===== src/rtl/register_vga_renderer.sv =====
// register_vga_renderer: VGA timing plus an 11-row x 4-digit hex dump of a per-frame register snapshot
// ports: clk, rst (sync, active-high); registersVGA = R0 at [175:160] .. RA at [15:0];
//        hsync/vsync active-low; vgaR/vgaG/vgaB 3-bit colour; frameStart pulses when the snapshot is taken
module register_vga_renderer #(
  parameter int H_ORIGIN = 64,
  parameter int V_ORIGIN = 48,
  parameter int H_VIS = 640,
  parameter int H_FP = 16,
  parameter int H_SYNC = 96,
  parameter int H_BP = 48,
  parameter int V_VIS = 480,
  parameter int V_FP = 10,
  parameter int V_SYNC = 2,
  parameter int V_BP = 33
) (
  input  logic         clk,
  input  logic         rst,
  input  logic [175:0] registersVGA,
  output logic         hsync,
  output logic         vsync,
  output logic [2:0]   vgaR,
  output logic [2:0]   vgaG,
  output logic [2:0]   vgaB,
  output logic         frameStart
);
  localparam logic [9:0] H_LAST = 10'(H_VIS + H_FP + H_SYNC + H_BP - 1);
  localparam logic [9:0] V_LAST = 10'(V_VIS + V_FP + V_SYNC + V_BP - 1);
  localparam logic [9:0] H_VIS_L = 10'(H_VIS);
  localparam logic [9:0] V_VIS_L = 10'(V_VIS);
  localparam logic [9:0] HS0 = 10'(H_VIS + H_FP);
  localparam logic [9:0] HS1 = 10'(H_VIS + H_FP + H_SYNC);
  localparam logic [9:0] VS0 = 10'(V_VIS + V_FP);
  localparam logic [9:0] VS1 = 10'(V_VIS + V_FP + V_SYNC);
  localparam logic [9:0] HX0 = 10'(H_ORIGIN);
  localparam logic [9:0] HX1 = 10'(H_ORIGIN + 80);
  localparam logic [9:0] VY0 = 10'(V_ORIGIN);
  localparam logic [9:0] VY1 = 10'(V_ORIGIN + 264);
  // 4x5 glyphs, five 4-bit rows top first, bit 3 of each row is the leftmost column
  localparam logic [19:0] FONT [16] = '{
    20'hF999F, 20'h26227, 20'hF1F8F, 20'hF1F1F, 20'h99F11, 20'hF8F1F, 20'hF8F9F, 20'hF1244,
    20'hF9F9F, 20'hF9F1F, 20'hF9F99, 20'hE9E9E, 20'hF888F, 20'hE999E, 20'hF8F8F, 20'hF8E88
  };
  logic         r_phase;
  logic [9:0]   r_h;
  logic [9:0]   r_v;
  logic [175:0] r_snap;
  logic [4:0]   r_px;
  logic [1:0]   r_col;
  logic [4:0]   r_py;
  logic [3:0]   r_row;
  logic         r_hs;
  logic         r_vs;
  logic [2:0]   r_rgb;
  logic         r_fs;
  logic         w_tick;
  logic         w_latch;
  logic         w_in;
  logic         w_lit;
  logic [9:0]   w_h_next;
  logic [9:0]   w_v_next;
  logic [15:0]  w_reg;
  logic [3:0]   w_nib;
  logic [19:0]  w_glyph;
  logic [3:0]   w_bits;
  // r_px/r_col and r_py/r_row always describe the current r_h/r_v cell position;
  // they restart whenever the counters step onto the display origin
  always_comb begin
    w_tick = r_phase;
    w_latch = r_h == 10'd0 && r_v == V_VIS_L;
    w_h_next = r_h == H_LAST ? 10'd0 : r_h + 10'd1;
    w_v_next = r_v == V_LAST ? 10'd0 : r_v + 10'd1;
    w_in = r_h < H_VIS_L && r_v < V_VIS_L && r_h >= HX0 && r_h < HX1 && r_v >= VY0 && r_v < VY1
           && r_px < 5'd16 && r_py < 5'd20;
    w_reg = 16'h0;
    for (int i = 0; i < 11; i++) w_reg = r_row == 4'(i) ? r_snap[175 - 16 * i -: 16] : w_reg;
    w_nib = r_col == 2'd0 ? w_reg[15:12] : r_col == 2'd1 ? w_reg[11:8] : r_col == 2'd2 ? w_reg[7:4] : w_reg[3:0];
    w_glyph = FONT[w_nib];
    w_bits = r_py[4:2] == 3'd0 ? w_glyph[19:16] : r_py[4:2] == 3'd1 ? w_glyph[15:12] :
             r_py[4:2] == 3'd2 ? w_glyph[11:8] : r_py[4:2] == 3'd3 ? w_glyph[7:4] : w_glyph[3:0];
    w_lit = w_in && w_bits[~r_px[3:2]];
  end
  always_ff @(posedge clk) begin
    if (rst) begin
      r_phase <= 1'b0;
      r_h <= '0;
      r_v <= '0;
      r_snap <= '0;
      r_px <= '0;
      r_col <= '0;
      r_py <= '0;
      r_row <= '0;
      r_hs <= 1'b1;
      r_vs <= 1'b1;
      r_rgb <= '0;
      r_fs <= 1'b0;
    end else begin
      r_phase <= ~r_phase;
      r_fs <= w_tick && w_latch;
      if (w_tick) begin
        r_h <= w_h_next;
        r_px <= w_h_next == HX0 || r_px == 5'd19 ? 5'd0 : r_px + 5'd1;
        r_col <= w_h_next == HX0 ? 2'd0 : r_px == 5'd19 ? r_col + 2'd1 : r_col;
        if (r_h == H_LAST) begin
          r_v <= w_v_next;
          r_py <= w_v_next == VY0 || r_py == 5'd23 ? 5'd0 : r_py + 5'd1;
          r_row <= w_v_next == VY0 ? 4'd0 : r_py == 5'd23 ? r_row + 4'd1 : r_row;
        end
        if (w_latch) r_snap <= registersVGA;
        r_hs <= !(r_h >= HS0 && r_h < HS1);
        r_vs <= !(r_v >= VS0 && r_v < VS1);
        r_rgb <= {3{w_lit}};
      end
    end
  end
  assign hsync = r_hs;
  assign vsync = r_vs;
  assign vgaR = r_rgb;
  assign vgaG = r_rgb;
  assign vgaB = r_rgb;
  assign frameStart = r_fs;
endmodule


===== config.mk =====
export PLATFORM = asap7
export DESIGN_NAME = register_vga_renderer
export DESIGN_NICKNAME = d
export VERILOG_FILES = /design/src/rtl/register_vga_renderer.sv
export SDC_FILE = /design/constraint.sdc
export NUM_CORES = 1
export LEC_CHECK = 0
export ABC_AREA = 1
export BUFFER_PORTS_ARGS = -buffer_cell BUFx2_ASAP7_75t_R
export CAP_MARGIN = 20
export CORE_MARGIN = 1
export CORE_UTILIZATION = 55
export CORNER = BC
export CTS_CLUSTER_DIAMETER = 15
export DETAILED_ROUTE_END_ITERATION = 10
export PLACE_DENSITY_LB_ADDON = 0.25
export SLEW_MARGIN = 20
export SYNTH_ARGS = -nofsm -noshare
export SYNTH_HDL_FRONTEND = slang
export SYNTH_SLANG_ARGS = --single-unit

===== constraint.sdc =====
# times in ps, capacitances in fF
create_clock -name clk -period 590 [get_ports clk]
set_input_delay 88.5 -clock clk [delete_from_list [all_inputs] [get_ports clk]]
set_output_delay 88.5 -clock clk [all_outputs]
set_load 10 [all_outputs]

==> results of run 1 <==
-- kinds of logic after synthesis --
group           Yosys count  share of synthesized area [%]
flops                   217                           35.9
buf+inv                 278                           8.94
xor+xnor                  8                          0.728
compound gates          428                           27.1
simple gates            488                           27.4
-- per-stage QoR --
step | hold WS (ps) | power [mW] | std cells | utilization (%) | setup slack [ps]
global route | 30.0 | 1.12 | 1701 | 61.1 | 156
floorplan | 35.2 | 0.606 | 1419 | - | 262
CTS | 33.0 | 1.10 | 1700 | 61.0 | 179
global placement | 36.4 | 0.638 | 1654 | 58.8 | 187
detailed placement | 37.2 | 0.637 | 1655 | 58.9 | 182
finish | 34.9 | 1.10 | 1701 | 61.1 | 173
-- sequential cells by signal, summed over array words and instances (netlist names) --
name	count
vgaB	1
r_px	5
r_h	10
r_v	10
vsync	1
r_col	2
frameStart	1
r_snap	176
r_phase	1
hsync	1
r_py	5
r_row	4
-- layer usage --
| metal | part of all wire (%) | track usage (%) |
|---|---|---|
| M7 | 0 | 0 |
| M6 | 0 | 0 |
| M5 | 4.3 | 2.72 |
| M4 | 9.7 | 2.37 |
| M3 | 49 | 24.2 |
| M2 | 37 | 28.0 |
-- layout make-up --
cell class / instances / area, µm²
Fill cell: 1710 / 124
Inverter: 187 / 8.41
Clock inverter: 1 / 0.117
Multi-Input combinational cell: 924 / 97.5
Clock buffer: 44 / 6.49
Sequential cell: 217 / 63.3
Tap cell: 132 / 3.85
Timing Repair Buffer: 196 / 15.0
-- cells in the mapped netlist (5+ instances only) --
master    number
OAI21x1       40
INVx2          5
OA22x2        10
OA211x2       97
DFFHQNx1     217
NOR2x2        14
AOI21x1       27
NOR2x1       112
XOR2x2         8
NAND2x2       12
BUFx6f         8
INVx1        179
OAI22x1       15
AND4x1         6
OA21x2       198
BUFx2         78
AND3x1        47
NAND2x1      208
OR5x1          8
NAND3x1       38
AND2x2        23
AO21x1        20
NOR3x1        11
AOI22x1       14
-- worst max-delay path, delay by kind of cell (launching register included) --
family | cells | cell delay (ps)
flops | 1 | 69
compound gates | 6 | 81
simple gates | 12 | 243
-- cell usage in the layout (no fill, tap or decap), types with 5 or more instances in the layout --
cell type  Yosys  layout
AO21x1        20      20
OAI22x1       15      15
OA22x2        10      10
NOR3x1        11      11
BUFx4f         3       6
OR5x1          8       7
NOR2x1       112     112
NAND2x1      208     208
NAND2x2       12      12
XOR2x2         8       8
BUFx8          0      24
DFFHQNx1     217     217
NOR2x2        14      14
NAND3x1       38      38
AOI21x1       27      27
AND4x1         6       6
INVx1        179     178
AND2x2        23      23
AND3x1        47      47
INVx2          5       5
AOI22x1       14      14
OAI21x1       40      40
OA211x2       97      97
BUFx2         78     197
OA21x2       198     198
-- power breakdown --
part           internal, mW  switching, mW
registers             0.556        0.00204
clock network         0.273          0.204
logic                0.0376         0.0240
total                 0.867          0.230
-- worst min path at each step --
stage,start,to,slack [ps],cells after the start
6_report,registersVGA[60],r_snap[60]$_SDFFE_PP0P_,35,2
5_1_grt,registersVGA[96],r_snap[96]$_SDFFE_PP0P_,30,2
4_1_cts,registersVGA[96],r_snap[96]$_SDFFE_PP0P_,33,2
3_5_place_dp,vsync$_SDFFE_PP1P_,vsync$_SDFFE_PP1P_,37,1
3_3_place_gp,vsync$_SDFFE_PP1P_,vsync$_SDFFE_PP1P_,36,1
2_1_floorplan,vsync$_SDFFE_PP1P_,vsync$_SDFFE_PP1P_,35,1
==> impl_metrics.yaml, run 1 <==
setup_path:
  crit_path_end_kind: "flop"
  worst_r2r_path_depth: 18
  path_cells: "NOR2x2, NAND2x1, NOR2x1, NOR2x1, NAND2x1, NOR2x1, NAND2x1, NAND3x1, AOI21x1, NOR2x1, NOR2x1, NAND2x1, OAI21x1, AOI21x1, OAI21x1, NAND2x1, AOI21x1, OAI21x1"
  critical_path.slowest_cell: "DFFHQNx1"
  worst-endpoint-required_ps: 651
  timing.critical_path.slowest_cell_delay_ps: 69
  cp.arrival_ps: 478
  critPathMaxFanout: 11
  crit_type: "reg2reg"
  worst-r2r-setup-slack_ps: 173
  regToRegStartpoint: "r_row[0]$_SDFFE_PP0P_"
  r2r-end: "vgaB[0]$_SDFFE_PP0P_"
  crit_path_start: "r_row[0]$_SDFFE_PP0P_"
  setup.worst_path.start_class: "flop"
  worstSetupEndpoint: "vgaB[0]$_SDFFE_PP0P_"
timing:
  worst_slew_margin_rel_pct: -1.39
  setup_tns_ps: 0
  setup_viol_count_final: 0
  final.min_clock_period_ps: 417
  grt_setup_unrepaired: "no"
  final-max-slew-violation-count: 21
  hold_viol: 0
  post-route-period-util_pct: 70.7
  tightestPinTransition_ps: 324
  timing.clock.skew_ps: 5.12
  fmax_mhz: 2400
place:
  dpl_cell_area_um2: 188
  dp.final_hpwl_um: 2890
  port_buffer_cells: 189
  globalplace.congestion: 0.597
floorplanning:
  chipWidth_um: 19.9
  die_area_um2: 396
  design.core.area_um2: 319
  ios: 190
  row_count: 66
  die_height_um: 19.9
  initial_utilization_pct: 55.4
clock_tree:
  clock_tree.htree_level_count: 1
  clk_path_buf_depth: 3
  post_cts_repair_setup_buffers: 0
  clock_tree_from_tritoncts: "built"
  ctsRootBufferMaster: "BUFx4"
  holdBufCountCts: 0
  numCtsBuffers: 26
  clkSinkCount: 217
  path_clk_slew_ps: 14
  insertion_delay_ps: 73
  post_cts.resized_instances: 0
route:
  m2_length_um: 1460
  wl_per_cell_um: 2.30
  wl_m4_um: 379
  m3_wirelength_um: 1900
  vias_per_cell: 7.44
  1st_pass_router_iterations: 4
  routed_wirelength_um: 3910
  detailroute.via_count: 12700
  postRouteAntennaNets: 0
  drtIter0Drc: 384
  post-route-drc-count: 0
finish:
  n_antenna_cell: 0
  areaGrowthSynthToFinish_pct: 10.4
  drive_above_1_share_pct: 39.4
  final_nets: 1730
  post-route-cell-area_um2: 195
logic_synthesis:
  postSynthCellCount: 1419
  mappedNetlistArea_um2: 176
  yosysTopAreaCellShare_pct: 35.9
  yosys_warnings: 1
  synth-seq-cells: 217
  synth_sequential_area_ratio_pct: 35.9
  synth.area.top_cells: "DFFHQNx1 (36%), OA21x2 (11%), NAND2x1 (10%)"
  postSynth.asyncResetShare_pct: 0
  synthDistinctLibCells: 37
  synth.net_count: 1597
  synth_top_flop_cell: "DFFHQNx1"
  syn-mean-instance-area_um2: 0.124
  synth_top_cell_by_area: "DFFHQNx1"
power:
  power.density_nw_per_um2: 5630
  power.ir.vdd_worst_v: 0.00173
  total_leakage_power_nw: 128
worst_hold_path:
  holdCritPathClass: "in2reg"
global_route:
  first_pass_grt_wire_length_um: 5980
  gr-total-overflow: 0
  grtUsageTotal_pct: 11.8
  grt_start_max_net_pins: 141
  first_global_vias: 11900
status:
  status: "finished with violations"
  failed_checks: "max-slew violations"
run:
  drv.max_cap_violation_count: 0
Note: power is estimated with default switching activity, not from simulation.
==> run 2: changes to the inputs <==
==> constraint.sdc (replaced) <==
# times in ps, capacitances in fF
create_clock -name clk -period 420 [get_ports clk]
set_input_delay 63 -clock clk [delete_from_list [all_inputs] [get_ports clk]]
set_output_delay 63 -clock clk [all_outputs]
set_load 10 [all_outputs]
==> run 2 against run 1 <==
Net effect: the run now ends clean; clock skew is 0.37 ps higher; cell count is 0.65% higher; maximum frequency is 7.6% higher; routed wire length is 1.7% higher.
==> impl_metrics.yaml, run 2 (same netlist as run 1, synthesis figures left out) <==
timing:
  hold_viol: 0
  setup_viol_count_final: 0
  tightestPinTransition_ps: 151
  grt_setup_unrepaired: "no"
  worst_slew_margin_rel_pct: 53.0
  final.min_clock_period_ps: 388
  final-max-slew-violation-count: 0
  fmax_mhz: 2580
  setup_ws_ps: 32.1
  setup_tns_ps: 0
  post-route-period-util_pct: 92.4
  timing.clock.skew_ps: 5.49
place:
  globalplace.congestion: 0.618
  dp.final_hpwl_um: 3040
  dp_slack_ps: 36.2
  port_buffer_cells: 189
power:
  total_leakage_power_nw: 129
  power.density_nw_per_um2: 7820
  power.ir.vdd_worst_v: 0.00270
clock_tree:
  clk_path_buf_depth: 3
  clkSinkCount: 217
  numCtsBuffers: 26
  post_cts.resized_instances: 0
  clock_tree_from_tritoncts: "built"
  holdBufCountCts: 0
  clock_tree.htree_level_count: 1
  path_clk_slew_ps: 12
  insertion_delay_ps: 73
  ctsRootBufferMaster: "BUFx4"
  post_cts_repair_setup_buffers: 0
route:
  post-route-drc-count: 0
  wl_per_cell_um: 2.32
  routed_wirelength_um: 3980
  drtIter0Drc: 299
  vias_per_cell: 7.48
  1st_pass_router_iterations: 4
  postRouteAntennaNets: 0
  detailroute.via_count: 12800
finish:
  reg.largest.list: "r_snap (176), r_h (10), r_v (10)"
  registers.top_by_ff_count: "r_snap"
  largest_register_ff_count: 176
  final_nets: 1743
  drive_above_1_share_pct: 39.8
  area.sequential_um2: 63.3
  mostFrequentLayoutCells: "DFFHQNx1 (217), NAND2x1 (208), OA21x2 (198)"
  areaGrowthSynthToFinish_pct: 10.9
  combined_area_of_the_multi_input_logic_cells_um2: 97.5
  share_of_the_core_filled_with_cells_pct: 61.4
  n_antenna_cell: 0
  leading_cell_type_in_the_layout_fill_and_taps_excluded: "DFFHQNx1"
  n_fill_cell: 1658
worst_hold_path:
  min_from: "registersVGA[51]"
  holdCritPathClass: "in2reg"
floorplanning:
  die_area_um2: 396
  row_count: 66
  initial_utilization_pct: 55.4
  design.core.area_um2: 319
  die_height_um: 19.9
  chipWidth_um: 19.9
  ios: 190
setup_path:
  cp.arrival_ps: 451
  worst-endpoint-required_ps: 483
  critPathMaxFanout: 9
  regToRegStartpoint: "r_row[2]$_SDFFE_PP0P_"
  crit_type: "reg2reg"
  crit_path_start: "r_row[2]$_SDFFE_PP0P_"
  setup.worst_path.start_class: "flop"
  crit_path_end_kind: "flop"
global_route:
  first_global_vias: 11900
  first_pass_grt_wire_length_um: 6060
  grtUsageTotal_pct: 12.0
  grt_start_max_net_pins: 75
  gr-total-overflow: 0
status:
  status: "completed"
run:
  drv.max_cap_violation_count: 0
[run 2: final timing paths]
check / end / slack, ps / cells past startpoint
worst max-delay path: vgaB[0]$_SDFFE_PP0P_ / 32 / 18
worst min register to register: vsync$_SDFFE_PP1P_ / 38 / 1
worst max register to register: vgaB[0]$_SDFFE_PP0P_ / 32 / 18
worst min-delay path: r_snap[51]$_SDFFE_PP0P_ / 10 / 2
[run 2: critical path: stages (launching register included)]
cell and delay (ps):
DFFHQNx1 70, INVx2 19, NAND2x1 25, NOR2x1 35, NAND2x1 25, NAND3x1 12
NOR2x1 14, NAND2x1 10, NAND3x1 11, AOI21x1 31, NAND2x2 29, NOR2x2 17
OAI21x1 14, NAND2x1 9, AOI21x1 11, OAI21x1 9, NAND2x1 12, AOI21x1 8
OAI21x1 9
[run 2: stage by stage]
step | instances | instance area (µm²) | total power [mW] | hold WS (ps)
detailed placement | 1669 | 189 | 0.894 | 37.9
floorplan | 1419 | 176 | 0.852 | 35.2
CTS | 1712 | 196 | 1.53 | 8.18
global route | 1712 | 196 | 1.56 | 5.81
finish | 1712 | 196 | 1.53 | 10.1
global placement | 1669 | 189 | 0.894 | 37.7
[run 2: final cells by class]
class / instances / share of cell area [%]
inverter: 187 / 4.30
clock buffer: 41 / 3.24
timing repair buffer: 209 / 8.18
sequential: 217 / 32.4
clock inverter: 2 / 0.0746
tap: 132 / 1.97
multi-input combinational: 924 / 49.9
[run 2: where the power goes]
group | switching [mW] | internal (mW)
Sequential | 0.00287 | 0.782
Combinational | 0.0335 | 0.0521
Clock | 0.283 | 0.375
[run 2: per-layer routing]
layer	vias to the layer above	wire, µm	track usage (%)
M6	0	0	0
M3	759	1930	24.7
M4	182	394	2.48
M1	5003	-	-
M2	6862	1490	28.0
M7	-	0	0
M5	0	169	2.94
